### config.mk
export PLATFORM = asap7
export DESIGN_NAME = slb_issue
export DESIGN_NICKNAME = d
export VERILOG_FILES = /design/src/rtl/slb_issue_pkg.sv /design/src/rtl/slb_fifo.sv /design/src/rtl/slb_issue.sv
export SDC_FILE = /design/constraint.sdc
export NUM_CORES = 1
export LEC_CHECK = 0
export BUFFER_PORTS_ARGS = -buffer_cell BUFx2_ASAP7_75t_R
export CAP_MARGIN = 10
export CORE_ASPECT_RATIO = 0.5
export CORE_MARGIN = 3
export CORE_UTILIZATION = 40
export CORNER = BC
export DETAILED_ROUTE_END_ITERATION = 8
export PLACE_DENSITY_LB_ADDON = 0.08
export SLEW_MARGIN = 40
export SYNTH_ARGS = -nofsm -noshare
export SYNTH_HDL_FRONTEND = slang
export SYNTH_SLANG_ARGS = --single-unit
### constraint.sdc
# times in ps, capacitances in fF
create_clock -name clk_in -period 725 [get_ports clk_in]
set_clock_uncertainty 15 [all_clocks]
set_input_delay 36.25 -clock clk_in [delete_from_list [all_inputs] [get_ports clk_in]]
set_output_delay 36.25 -clock clk_in [all_outputs]
set_load 1 [all_outputs]
### src/rtl/slb_issue_pkg.sv
`default_nettype none
// ============================================================================
//  Module  : slb_issue_pkg
//  Purpose : Shared definitions for the load/store request issuer: size
//            codes, ROB tag width, FSM state encoding, the buffered memory-op
//            record and the load-result formatting function.
//  Ports   : none (package)
//  Revision: 1.0 - initial release
// ============================================================================
package slb_issue_pkg;

  localparam int TAG_W = 5;

  // Access size codes; code 3 is handled as a word.
  localparam logic [1:0] SZ_BYTE = 2'd0;
  localparam logic [1:0] SZ_HALF = 2'd1;
  localparam logic [1:0] SZ_WORD = 2'd2;

  // Issuer FSM states
  localparam logic [1:0] ST_IDLE  = 2'd0;
  localparam logic [1:0] ST_WAIT  = 2'd1;
  localparam logic [1:0] ST_DRAIN = 2'd2;

  // One buffered memory operation
  typedef struct packed {
    logic [TAG_W-1:0] entry;
    logic             wr;
    logic [1:0]       size;
    logic             sgn;
    logic [31:0]      addr;
    logic [31:0]      data;
  } mem_op_t;

  // Extract the accessed bytes of a little-endian response and extend them
  // to 32 bits.
  function automatic logic [31:0] fmt_load(input logic [1:0]  size,
                                           input logic        sgn,
                                           input logic [31:0] raw);
    logic [31:0] v;
    case (size)
      SZ_BYTE: v = {{24{sgn & raw[7]}}, raw[7:0]};
      SZ_HALF: v = {{16{sgn & raw[15]}}, raw[15:0]};
      SZ_WORD: v = raw;
      default: v = raw;
    endcase
    return v;
  endfunction

endpackage
`default_nettype wire

### src/rtl/slb_fifo.sv
`default_nettype none
// ============================================================================
//  Module  : slb_fifo
//  Purpose : Circular buffer of memory ops with push, pop and flush.
//  Ports   : clk, rst_n       - clock, asynchronous active-low reset
//            i_en             - global advance enable (low = hold all state)
//            i_flush          - drop all entries (head catches up to tail)
//            i_push, i_data   - write one op at the tail
//            i_pop            - retire the op at the head
//            o_head           - op at the head (valid when !o_empty)
//            o_count          - number of stored ops
//            o_full, o_empty  - occupancy flags
//  Revision: 1.0 - initial release
// ============================================================================
module slb_fifo
  import slb_issue_pkg::*;
#(
  parameter int DEPTH = 16
) (
  input  logic                   clk,
  input  logic                   rst_n,
  input  logic                   i_en,
  input  logic                   i_flush,
  input  logic                   i_push,
  input  mem_op_t                i_data,
  input  logic                   i_pop,
  output mem_op_t                o_head,
  output logic [$clog2(DEPTH):0] o_count,
  output logic                   o_full,
  output logic                   o_empty
);

  localparam int PW = $clog2(DEPTH);

  mem_op_t         r_mem [DEPTH];
  logic [PW-1:0]   r_head;
  logic [PW-1:0]   r_tail;
  logic [PW:0]     r_count;

  // Pointers wrap naturally because DEPTH is a power of two.
  always_ff @(posedge clk or negedge rst_n) begin
    if (!rst_n) begin
      r_head  <= '0;
      r_tail  <= '0;
      r_count <= '0;
    end else if (i_en) begin
      if (i_flush) begin
        r_head  <= r_tail;
        r_count <= '0;
      end else begin
        if (i_push) r_tail <= r_tail + 1'b1;
        if (i_pop)  r_head <= r_head + 1'b1;
        case ({i_push, i_pop})
          2'b10:   r_count <= r_count + 1'b1;
          2'b01:   r_count <= r_count - 1'b1;
          default: ;
        endcase
      end
    end
  end

  // Storage needs no reset; occupancy is tracked by the pointers.
  always_ff @(posedge clk) begin
    if (i_en && i_push && !i_flush) r_mem[r_tail] <= i_data;
  end

  assign o_head  = r_mem[r_head];
  assign o_count = r_count;
  assign o_full  = (r_count == (PW+1)'(DEPTH));
  assign o_empty = (r_count == '0);

endmodule
`default_nettype wire

### src/rtl/slb_issue.sv
`default_nettype none
// ============================================================================
//  Module  : slb_issue
//  Purpose : Load/store request issuer. Buffers memory ops from dispatch,
//            issues them one at a time to the dcache, posts stores, waits
//            for tagged load responses and broadcasts formatted load results
//            on a one-cycle result bus.
//  Ports   : clk_in, rst_in   - clock, asynchronous active-low reset
//            rdy_in           - global stall (low = hold everything)
//            clear            - misprediction flush
//            push_*           - op enqueue from dispatch; full = no room
//            req_*            - one-cycle request pulse to dcache
//            resp_*           - load data returned by dcache
//            cdb_*            - one-cycle load result broadcast
//  Revision: 1.0 - initial release
// ============================================================================
module slb_issue #(
  parameter int DEPTH        = 16,
  parameter int DRAIN_CYCLES = 16
) (
  input  logic        clk_in,
  input  logic        rst_in,
  input  logic        rdy_in,
  input  logic        clear,
  input  logic        push_valid,
  input  logic [4:0]  push_entry,
  input  logic        push_wr,
  input  logic [1:0]  push_size,
  input  logic        push_signed,
  input  logic [31:0] push_addr,
  input  logic [31:0] push_data,
  output logic        full,
  output logic        req_valid,
  output logic [4:0]  req_entry,
  output logic        req_wr,
  output logic [1:0]  req_size,
  output logic [31:0] req_addr,
  output logic [31:0] req_data,
  input  logic        resp_valid,
  input  logic [4:0]  resp_entry,
  input  logic [31:0] resp_data,
  output logic        cdb_valid,
  output logic [4:0]  cdb_entry,
  output logic [31:0] cdb_value
);

  import slb_issue_pkg::*;

  localparam int             DCW        = $clog2(DRAIN_CYCLES + 1);
  localparam logic [DCW-1:0] DRAIN_LAST = DCW'(DRAIN_CYCLES - 1);

  logic [1:0]             r_state;
  logic [DCW-1:0]         r_drain_cnt;
  logic [TAG_W-1:0]       r_tag;
  logic [1:0]             r_size;
  logic                   r_sgn;
  logic                   r_req_valid;
  logic [4:0]             r_req_entry;
  logic                   r_req_wr;
  logic [1:0]             r_req_size;
  logic [31:0]            r_req_addr;
  logic [31:0]            r_req_data;
  logic                   r_cdb_valid;
  logic [4:0]             r_cdb_entry;
  logic [31:0]            r_cdb_value;

  mem_op_t                w_push_op;
  mem_op_t                w_head;
  mem_op_t                w_op;
  logic [$clog2(DEPTH):0] w_count;
  logic                   w_full;
  logic                   w_empty;
  logic                   w_can_issue;
  logic                   w_pop;
  logic                   w_push_acc;
  logic                   w_bypass;
  logic                   w_issue;
  logic                   w_fifo_push;

  always_comb begin
    w_push_op.entry = push_entry;
    w_push_op.wr    = push_wr;
    w_push_op.size  = push_size;
    w_push_op.sgn   = push_signed;
    w_push_op.addr  = push_addr;
    w_push_op.data  = push_data;
  end

  // A request is held for one cycle, so a new one may be launched only when
  // the previous pulse has dropped.
  assign w_can_issue = (r_state == ST_IDLE) && !r_req_valid && !clear;
  assign w_pop       = w_can_issue && (w_count != '0);
  // When full, a push is still taken if the head leaves in the same cycle,
  // so the occupancy stays at DEPTH.
  assign w_push_acc  = push_valid && !clear && (!w_full || w_pop);
  // An op pushed into an empty buffer is issued straight from the push port,
  // giving a request on the cycle right after the push.
  assign w_bypass    = w_can_issue && w_empty && w_push_acc;
  assign w_issue     = w_pop || w_bypass;
  assign w_fifo_push = w_push_acc && !w_bypass;
  assign w_op        = w_empty ? w_push_op : w_head;

  slb_fifo #(
    .DEPTH (DEPTH)
  ) u_fifo (
    .clk     (clk_in),
    .rst_n   (rst_in),
    .i_en    (rdy_in),
    .i_flush (clear),
    .i_push  (w_fifo_push),
    .i_data  (w_push_op),
    .i_pop   (w_pop),
    .o_head  (w_head),
    .o_count (w_count),
    .o_full  (w_full),
    .o_empty (w_empty)
  );

  always_ff @(posedge clk_in or negedge rst_in) begin
    if (!rst_in) begin
      r_state     <= ST_IDLE;
      r_drain_cnt <= '0;
      r_tag       <= '0;
      r_size      <= '0;
      r_sgn       <= 1'b0;
      r_req_valid <= 1'b0;
      r_req_entry <= '0;
      r_req_wr    <= 1'b0;
      r_req_size  <= '0;
      r_req_addr  <= '0;
      r_req_data  <= '0;
      r_cdb_valid <= 1'b0;
      r_cdb_entry <= '0;
      r_cdb_value <= '0;
    end else if (rdy_in) begin
      r_req_valid <= 1'b0;
      r_cdb_valid <= 1'b0;

      // w_issue implies ST_IDLE, so it never competes with the case below.
      if (w_issue) begin
        r_req_valid <= 1'b1;
        r_req_entry <= w_op.entry;
        r_req_wr    <= w_op.wr;
        r_req_size  <= w_op.size;
        r_req_addr  <= w_op.addr;
        r_req_data  <= w_op.wr ? w_op.data : 32'h0;
        if (!w_op.wr) begin
          r_state <= ST_WAIT;
          r_tag   <= w_op.entry;
          r_size  <= w_op.size;
          r_sgn   <= w_op.sgn;
        end
      end

      case (r_state)
        ST_WAIT: begin
          if (clear) begin
            r_state     <= ST_DRAIN;
            r_drain_cnt <= '0;
          end else if (resp_valid && (resp_entry == r_tag)) begin
            r_cdb_valid <= 1'b1;
            r_cdb_entry <= r_tag;
            r_cdb_value <= fmt_load(r_size, r_sgn, resp_data);
            r_state     <= ST_IDLE;
          end
        end
        // The flushed load's response may still arrive; swallow it, or give
        // up after DRAIN_CYCLES.
        ST_DRAIN: begin
          if (clear) begin
            r_drain_cnt <= '0;
          end else if (resp_valid || (r_drain_cnt == DRAIN_LAST)) begin
            r_state     <= ST_IDLE;
            r_drain_cnt <= '0;
          end else begin
            r_drain_cnt <= r_drain_cnt + 1'b1;
          end
        end
        default: ;
      endcase
    end
  end

  assign full      = w_full;
  assign req_valid = r_req_valid;
  assign req_entry = r_req_entry;
  assign req_wr    = r_req_wr;
  assign req_size  = r_req_size;
  assign req_addr  = r_req_addr;
  assign req_data  = r_req_data;
  assign cdb_valid = r_cdb_valid;
  assign cdb_entry = r_cdb_entry;
  assign cdb_value = r_cdb_value;

endmodule
`default_nettype wire

==> metrics, run 1 <==
CTS tree done; first-pass iteration count of the detailed router 4; FF-to-FF setup slack 251 ps; Final Setup Violations 0; largest stage delay on the critical path 97 ps; Mean Syn Cell Area 0.129 sq um; Die ar. 0.00289 sq mm; type of origin of the critical path register; root cell of the clock tree BUFx16f; Top Family by Delay on Critical Path simple AND/OR/NAND/NOR gates; Cell Area, Synth 899 sq um; adder-cell area share of the yosys netlist 0.0454%; Core Util, Final 44.1%; number of fill cells 10800; hold crit path type input pin to register; status finished clean; GRT overflow 0; maximum vdd drop 4.98 mV; xor/xnor share of the synthesized area 0.178%; Hold Violations, Final 0; Via density 8.03; share of layout cells above drive strength 1 39.7%; CP bufs+invs 2; clk buf depth 3; num ports 228; Slowest cell on crit path OR5x2; Final HPWL DP 12800 um; Core Rows 123; Antenna diodes 0; Worst Hold Launch push_data[1]; drt first-iter violations 1181; Worst R2R Start u_fifo.o_count[0]; worst slew pin tran 214 ps; min cycle time layout 474 ps; final WL 22600 um; Syn. warnings 1; Sink Count 1307; RSZ-0062 raised after global routing no; worst hold path depth 6; top fanout value on the critical path 40; Cell Chain, Critical Path AND5x2 -> AND5x1 -> AO211x2 -> OR5x2 -> BUFx6f -> NAND2x1 -> OA21x2 -> BUFx2; Synth Instances 6946; Leak 647 nW; Final Wtd Congestion 0.543; top-area cell type share of the netlist area 37.9%; placed insts 7168; largest net degree at the start of global routing 113; P&R area growth vs syn 9.09%; PortBufs 227; nature of the critical path endpoint register; worst path required time 786 ps; Yosys top cell by area DFFHQNx1; top cells by area, synth DFFHQNx1, NAND2x1, OA21x2; Remaining DRCs 0; Die W 73.1 um; worst r2r dst u_fifo.r_mem[7][68]; number of max-cap violations 0; Seq/Total Area, Yosys 43.7%; simple-gate share of the synthesized area 21.5%; post-route setup TNS 0 ps; total power draw 0.0141 W; height of the chip 39.5 um; Synth Flop Type DFFHQNx1; Compound-Gate Fraction of Synth Area 25.7%; Arr. time, crit path 536 ps; Worst-path clk slew 19 ps; Worst-Skew Late Latency 86 ps; R2R cell count 8; H-tree depth 2; FMAX 2110 MHz; Total Nets Final 7577; core footprint 0.00223 sq mm; Yosys reg bits 1307; Finished Layout Cells 7878; hold_ws 16.2 ps; first-pass GRT wire length 33200 um; routed len/inst 2.87 um; CTS Buf Count 61; PD cells 14400 mW/mm^2; Tcrit/Tclk final 65.4%; via count 63200; Initial Utilization 40.4%; relative slew slack 33.1%; Tot GR Track Use 9.02%; Post-synth ARST share 10.6%; Worst Hold End u_fifo.r_mem[7][1]; CP Class register to register; largest family of logic cells by synthesized area compound AO/OA/AOI/OAI gates; vias in the first global route 55800; Routed Antenna Nets 0; Netlist cell types 40; final-report max-slew violation count 0
==> cells in the mapped netlist, types with 6 or more instances <==
master	count
DFFHQNx1	1168
AO22x1	36
OR4x1	18
NOR2x1	40
BUFx3	76
OA211x2	577
DFFASRHQNx1	139
BUFx6f	50
BUFx2	486
AND2x2	85
AOI22x1	11
OR3x1	270
AND3x1	66
XNOR2x2	9
NAND2x1	1699
OAI21x1	60
INVx1	671
OAI22x1	33
OA21x2	1230
OA33x2	6
BUFx4f	6
AO21x1	105
AO32x1	39
AOI21x1	28
==> layout make-up <==
cell class | count | area, sq um | area share [%]
Clock buffer | 93 | 32.2 | 3.28
Clock inverter | 18 | 1.92 | 0.196
Inverter | 673 | 29.5 | 3.01
Multi-Input combinational cell | 4346 | 427 | 43.5
Sequential cell | 1307 | 393 | 40.1
Tap cell | 371 | 10.8 | 1.10
Tie cell | 139 | 6.08 | 0.620
Timing Repair Buffer | 931 | 80.5 | 8.21
==> cells by family (layout without fill, tap and decap cells) <==
logic type,Yosys count,after routing
AOI/OAI and AO/OA,2135,2135
xor gates and xnor gates,10,10
adders and majority gates,2,2
buffers and inverters,1292,1715
DFF,1307,1307
other,1,139
and+or+nand+nor,2199,2199
==> power by group <==
| part | total [W] | switching [W] | internal, W |
|---|---|---|---|
| logic | 0.00616 | 0.00270 | 0.00346 |
| clock network | 0.00233 | 0.000990 | 0.00134 |
| registers | 0.00559 | 0.000872 | 0.00472 |
| total | 0.0141 | 0.00457 | 0.00951 |
==> worst max path at each step <==
stage,depth (start not counted),startpoint,slack [ps],endpoint
4_1_cts,7,u_fifo.o_count[1],242,u_fifo.r_mem[13][0]
5_1_grt,8,u_fifo.o_count[1],236,u_fifo.r_mem[7][68]
6_report,8,u_fifo.o_count[0],251,u_fifo.r_mem[7][68]
2_1_floorplan,8,u_fifo.o_count[0],441,u_fifo.o_count[3]
3_5_place_dp,7,u_fifo.o_count[1],251,u_fifo.r_mem[13][0]
3_3_place_gp,7,u_fifo.r_head[2],255,req_data[30]
==> layer usage <==
| metal | track usage (%) | wire length (um) | vias up |
|---|---|---|---|
| M1 | - | - | 23800 |
| M2 | 22.6 | 9930 | 36300 |
| M3 | 18.3 | 10800 | 2726 |
| M4 | 1.36 | 1360 | 378 |
| M5 | 1.36 | 528 | 0 |
| M6 | 0 | 0 | 0 |
| M7 | 0 | 0 | - |
==> stage by stage <==
stage	instance area [sq um]	setup slack, ps
final	981	251
after CTS	975	242
after global routing	981	236
after detailed placement	899	251
after floorplan	905	441
after global placement	892	255
==> repair_timing <==
action                     CTS  global route
gates resized for setup      0             0
hold buffers               580             0
setup buffers                0             0
hold endpoints to repair  1338             0
==> placed cells by master, fill, tap and decap left out, drive strengths merged, types with 2 or more instances in the layout <==
cell type	count
AND5	2
AOI21	28
TIEHI	139
AO221	3
DFFASRHQN	139
AO32	39
OR3	270
OAI21	60
FA	2
NAND2	1699
AO31	5
OR4	18
XNOR2	9
NOR2	40
AOI22	11
OR2	5
DFFHQN	1168
OA211	577
AO22	36
AND2	85
AND3	66
CKINVDC	2
OAI22	33
OA33	6
BUF	1024
AO21	105
NOR3	3
OR5	5
INV	689
OA21	1230
AND4	5
==> registers in the layout, indices dropped and copies added, names as in the netlist <==
name / flops
r_state: 2
cdb_value: 32
cdb_entry: 5
req_valid: 1
req_wr: 1
r_size: 2
req_entry: 5
r_drain_cnt: 5
req_data: 32
r_tag: 5
req_size: 2
u_fifo.r_head: 4
r_sgn: 1
u_fifo.r_mem: 1168
cdb_valid: 1
u_fifo.o_count: 5
u_fifo.r_tail: 4
req_addr: 32
==> worst reg2reg max path, delay by kind of cell (launching register included) <==
family | cells | stage delay [ps]
simple gates | 4 | 269
buf+inv | 2 | 69
flops | 1 | 61
compound gates | 2 | 52
No activity file was read; power rests on OpenSTA's default activity.
==> run 2, diff against run 1 <==
Clock period 725 ps to 483 ps, I/O delays scaled along.
==> metrics, run 2 (same netlist as run 1, synthesis figures left out) <==
Final Wtd Congestion 0.557 (+2.7%); GRT overflow 0 (unchanged); hold crit path type input pin to register; FMAX 2160 MHz (+2.6%); type of origin of the critical path register; number of max-cap violations 0 (unchanged); Worst Hold Launch push_data[20]; Reg with most FFs u_fifo.r_mem; Routed Antenna Nets 0 (unchanged); Initial Utilization 40.4% (unchanged); worst slew pin tran 473 ps (+259 ps); Tot GR Track Use 8.99% (-0.029 points); FF-to-FF setup slack 21 ps (-230 ps); core footprint 0.00223 sq mm (unchanged); Sink Count 1307 (unchanged); wl on M2 9920 um (about the same); Worst-Skew Late Latency 85 ps (about the same); min cycle time layout 462 ps (-12.2 ps); nature of the critical path endpoint register; relative slew slack -47.9% (-81 points); max reg flops 1168 (unchanged); number of fill cells 10900 (+0.39%); Final Setup Violations 0 (unchanged); Leak 653 nW (+0.92%); Tcrit/Tclk final 95.7% (+30 points); Arr. time, crit path 513 ps (-22 ps); failing checks slew limit; Die ar. 0.00289 sq mm (unchanged); PortBufs 227 (unchanged); M4 WL 1480 um (+8.9%); routed len/inst 2.79 um (-2.8%); Slowest cell on crit path DFFASRHQNx1; root cell of the clock tree BUFx16f; Worst-path clk slew 17 ps (-2 ps); drt first-iter violations 1119 (-5.2%); status finished with violations; CP Class register to register; Final HPWL DP 13200 um (+3.2%); Via density 7.90 (-1.6%); largest stage delay on the critical path 60 ps (-37 ps); CTS tree done; vias in the first global route 56300 (+0.90%); Total Nets Final 7769 (+2.5%); PD cells 21200 mW/mm^2 (+48%); Cell Chain, Critical Path BUFx3 -> BUFx6f -> NAND2x1 -> OA211x2 -> OR3x1 -> AO32x1 -> NOR2x1 -> OAI22x1; Worst R2R Start u_fifo.r_head[0]; top fanout value on the critical path 114 (+190%); Worst Hold End u_fifo.r_mem[13][20]; worst hold path depth 7 (+1); final WL 22500 um (-0.43%); most common cell after layout, fill and taps aside NAND2x1; num ports 228 (unchanged); R2R cell count 8 (unchanged); post-route setup TNS 0 ps (unchanged); Antenna diodes 0 (unchanged); total power draw 0.0210 W (+49%); clk buf depth 3 (unchanged); M3 WL 10600 um (-2.4%); worst r2r dst req_data[21]; first-pass iteration count of the detailed router 5 (+1); P&R area growth vs syn 10.2%; Core Rows 123 (unchanged); worst path required time 534 ps (-252 ps); RSZ-0062 raised after global routing no; height of the chip 39.5 um (unchanged); via count 63700 (+0.78%); largest net degree at the start of global routing 128 (+13%); final-report max-slew violation count 77 (+77); first-pass GRT wire length 33200 um (+0.12%); Post-CTS Setup Inserts 0 (unchanged); Die W 73.1 um (unchanged); Hold Violations, Final 0 (unchanged); Remaining DRCs 0 (unchanged); H-tree depth 2 (unchanged); maximum vdd drop 9.94 mV (+100%); CTS Buf Count 60 (-1.6%); commonest non-fill, non-tap cells in the layout NAND2x1, OA21x2, DFFHQNx1; share of layout cells above drive strength 1 41.2% (+1.5 points)
## run 2: how the worst max path moves through the flow
stage                            startpoint                end  slack, ps  cells past startpoint
final                      u_fifo.r_head[0]       req_data[21]         21                      8
after global routing      u_fifo.o_count[4]       req_data[11]         65                      6
after CTS                 u_fifo.o_count[4]        req_data[9]         74                      6
after global placement    u_fifo.o_count[0]        req_data[7]         83                      6
after detailed placement  u_fifo.o_count[4]       req_data[14]         81                      6
after floorplan           u_fifo.o_count[0]  u_fifo.o_count[3]        199                      8
## run 2: repair_timing
item	4_1_cts	5_1_grt
hold endpoints to repair	1423	0
gates resized for setup	0	0
hold buffers	721	0
## run 2: area by class of cell
type	count	area, sq um	area share [%]
tap	371	10.8	1.09
clock buffer	91	31.2	3.14
multi-input combinational	4346	427	43.0
inverter	673	29.5	2.98
clock inverter	18	1.74	0.175
tie	139	6.08	0.613
timing repair buffer	1124	92.1	9.29
sequential	1307	393	39.7
## run 2: through the flow
step | area, sq um | worst slack (ps) | hold slack (ps) | util (%) | cells
4_1_cts | 988 | 74.3 | 0.106 | 44.4 | 8058
3_5_place_dp | 902 | 81.3 | 22.1 | 40.5 | 7228
6_report | 991 | 20.8 | 15.6 | 44.5 | 8069
5_1_grt | 991 | 64.8 | 10.1 | 44.5 | 8069
2_1_floorplan | 905 | 199 | -7.75 | - | 7084
3_3_place_gp | 901 | 82.7 | 23.8 | 40.5 | 7222
## run 2: critical path, delay by kind of cell, from the launching register on
family	cells	cell delay, ps
AND/OR/NAND/NOR	3	87
flip-flops	1	60
AO/OA/AOI/OAI	3	61
buffers and inverters	2	64
## run 2: where the power goes
part	internal (W)	switching (W)
Sequential	0.00708	0.00130
Combinational	0.00516	0.00408
Clock	0.00194	0.00148
Total	0.0142	0.00686
## run 2: per-layer routing
| layer | part of all wire [%] | global-route usage [%] |
|---|---|---|
| M2 | 44 | 22.8 |
| M3 | 47 | 17.9 |
| M4 | 6.6 | 1.40 |
| M5 | 2.5 | 1.48 |
| M6 | 0.0044 | 0 |
| M7 | 0 | 0 |
==> run 3, diff against run 2 <==
Settings changed: CORE_UTILIZATION 40 to 45.
==> metrics, run 3 (same netlist as run 1, synthesis figures left out) <==
status finished clean; first-pass iteration count of the detailed router 4 (-1); Routed Antenna Nets 0 (unchanged); Arr. time, crit path 455 ps (-59 ps); Worst Hold Launch push_data[25]; clk buf depth 3 (unchanged); Initial Utilization 45.4% (+5.0 points); Multi-input gate area 427 sq um (unchanged); Via density 7.97 (+0.97%); final WL 22000 um (-2.5%); FF-to-FF setup slack 88 ps (+67 ps); Worst-Skew Late Latency 83 ps (-2 ps); max reg flops 1168 (unchanged); Crit. path cell count 15 (+7); largest stage delay on the critical path 67 ps (+7 ps); number of max-cap violations 0 (unchanged); first-pass GRT wire length 32700 um (-1.6%); Total Nets Final 7713 (-0.72%); top fanout value on the critical path 28 (-75%); Remaining DRCs 0 (unchanged); Top Family by Delay on Critical Path buffers and inverters; Cell Chain, Critical Path BUFx2 -> BUFx2 -> BUFx2 -> BUFx2 -> BUFx2 -> BUFx2 -> INVx1 -> AND5x1 -> AO211x2 -> OR4x2 -> BUFx6f -> BUFx16f -> NAND2x1 -> OA21x2 -> BUFx2; min cycle time layout 399 ps (-63.4 ps); CP Class input pin to register; via count 63700 (+0.039%); nature of the critical path endpoint register; FMAX 2510 MHz (+16%); Die W 69.2 um (-5.2%); height of the chip 37.6 um (-4.9%); drt first-iter violations 1189 (+6.3%); Core Rows 116 (-5.7%); Final Setup Violations 0 (unchanged); share of layout cells above drive strength 1 40.8% (-0.39 points); GRT overflow 0 (unchanged); RSZ-0062 raised after global routing no; commonest non-fill, non-tap cells in the layout NAND2x1, OA21x2, DFFHQNx1; Worst R2R Start u_fifo.o_count[4]; worst slack, placed 94.9 ps (+13.7 ps); CTS tree done; Die ar. 0.00260 sq mm (-9.8%); Most common cell on crit path BUFx2; hold crit path type input pin to register; Tcrit/Tclk final 82.6% (-13 points); R2R cell count 9 (+1); Tot GR Track Use 9.78% (+0.79 points); Final HPWL DP 12800 um (-3.0%); total power draw 0.0211 W (about the same); PD cells 21300 mW/mm^2 (+0.38%); Post-CTS Setup Inserts 0 (unchanged); Leak 651 nW (-0.32%); Reg area 393 sq um (unchanged); Core Util, Final 49.9% (+5.4 points); Reg with most FFs u_fifo.r_mem; num ports 228 (unchanged); CTS Buf Count 60 (unchanged); relative slew slack 32.7% (+81 points); setup ws final 84.2 ps (+63.4 ps); PortBufs 227 (unchanged); worst slew pin tran 215 ps (-258 ps); routed len/inst 2.75 um (-1.6%); core footprint 0.00198 sq mm (-11%); Worst-path clk slew 18 ps (about the same); vias in the first global route 56800 (+0.95%); H-tree depth 2 (unchanged); type of origin of the critical path input pin; Crit. Startpoint clear; Sink Count 1307 (unchanged); most common cell after layout, fill and taps aside NAND2x1; root cell of the clock tree BUFx16f; final-report max-slew violation count 0 (-100%); largest net degree at the start of global routing 178 (+39%); maximum vdd drop 12.1 mV (+21%); number of fill cells 9993 (-7.9%); P&R area growth vs syn 9.90%; worst path required time 539 ps (+4 ps); post-route setup TNS 0 ps (unchanged); Antenna diodes 0 (unchanged); Hold Violations, Final 0 (unchanged); Final Wtd Congestion 0.551 (-1.1%); hold_ws 15.7 ps (+0.0833 ps); Slowest cell on crit path OR4x2; CP bufs+invs 10 (+8); worst hold path depth 6 (-1)
run 3: cell count changes in the layout (fill, tap and decap cells not counted), moves of 2 or more:
cell     previous run  this run
BUFx12              8        10
BUFx3              97        89
BUFx8               0         6
BUFx6f             64        62
BUFx4f             11         5
BUFx16f            20        25
BUFx2             954       906
run 3: worst paths after layout:
| kind | endpoint |
|---|---|
| worst max-delay path | u_fifo.r_mem[11][50] |
| worst min-delay path | u_fifo.r_mem[12][25] |
| worst max register to register | u_fifo.r_mem[11][50] |
| worst min register to register | req_data[9] |
| max in group asynchronous | req_data[14] |
| min in group asynchronous | req_addr[12] |
run 3: tightest hold or removal path, stage by stage:
cell and delay (ps):
BUFx2 11, BUFx2 13, BUFx2 13, BUFx2 13
BUFx2 25, OA21x2 22
run 3: final cells by class:
type	instances	area share, %
clock inverter	16	0.161
timing repair buffer	1068	9.02
clock buffer	96	3.22
inverter	673	2.99
tie	139	0.615
tap	350	1.03
multi-input combinational	4346	43.2
sequential	1307	39.8
run 3: layer usage:
| layer | vias to the layer above | global-route usage, % | wire length (um) | part of all wire [%] |
|---|---|---|---|---|
| M1 | 24100 | - | - | - |
| M2 | 36200 | 24.3 | 9270 | 42 |
| M3 | 3045 | 19.9 | 10400 | 48 |
| M4 | 394 | 1.54 | 1680 | 7.7 |
| M5 | 18 | 1.53 | 563 | 2.6 |
| M6 | 12 | 0 | 0 | 0 |
| M7 | - | 0.0171 | 6 | 0.027 |
run 3: repair_timing:
| action | in CTS | in global routing |
|---|---|---|
| gates resized for setup | 0 | 0 |
| endpoints found under the hold margin | 1442 | 0 |
| hold buffers | 669 | 0 |
run 3: where the power goes:
group	leakage, nW	total, W	switching, W	internal, W
sequential	172	0.00838	0.00130	0.00708
clock	33.3	0.00344	0.00147	0.00198
combinational	445	0.00923	0.00406	0.00517
total	651	0.0211	0.00683	0.0142
run 3: through the flow:
step	instance area, sq um	cells
global placement	899	7193
detailed placement	900	7197
global route	988	7995
CTS	983	7978
floorplan	905	7084
finish	988	7995
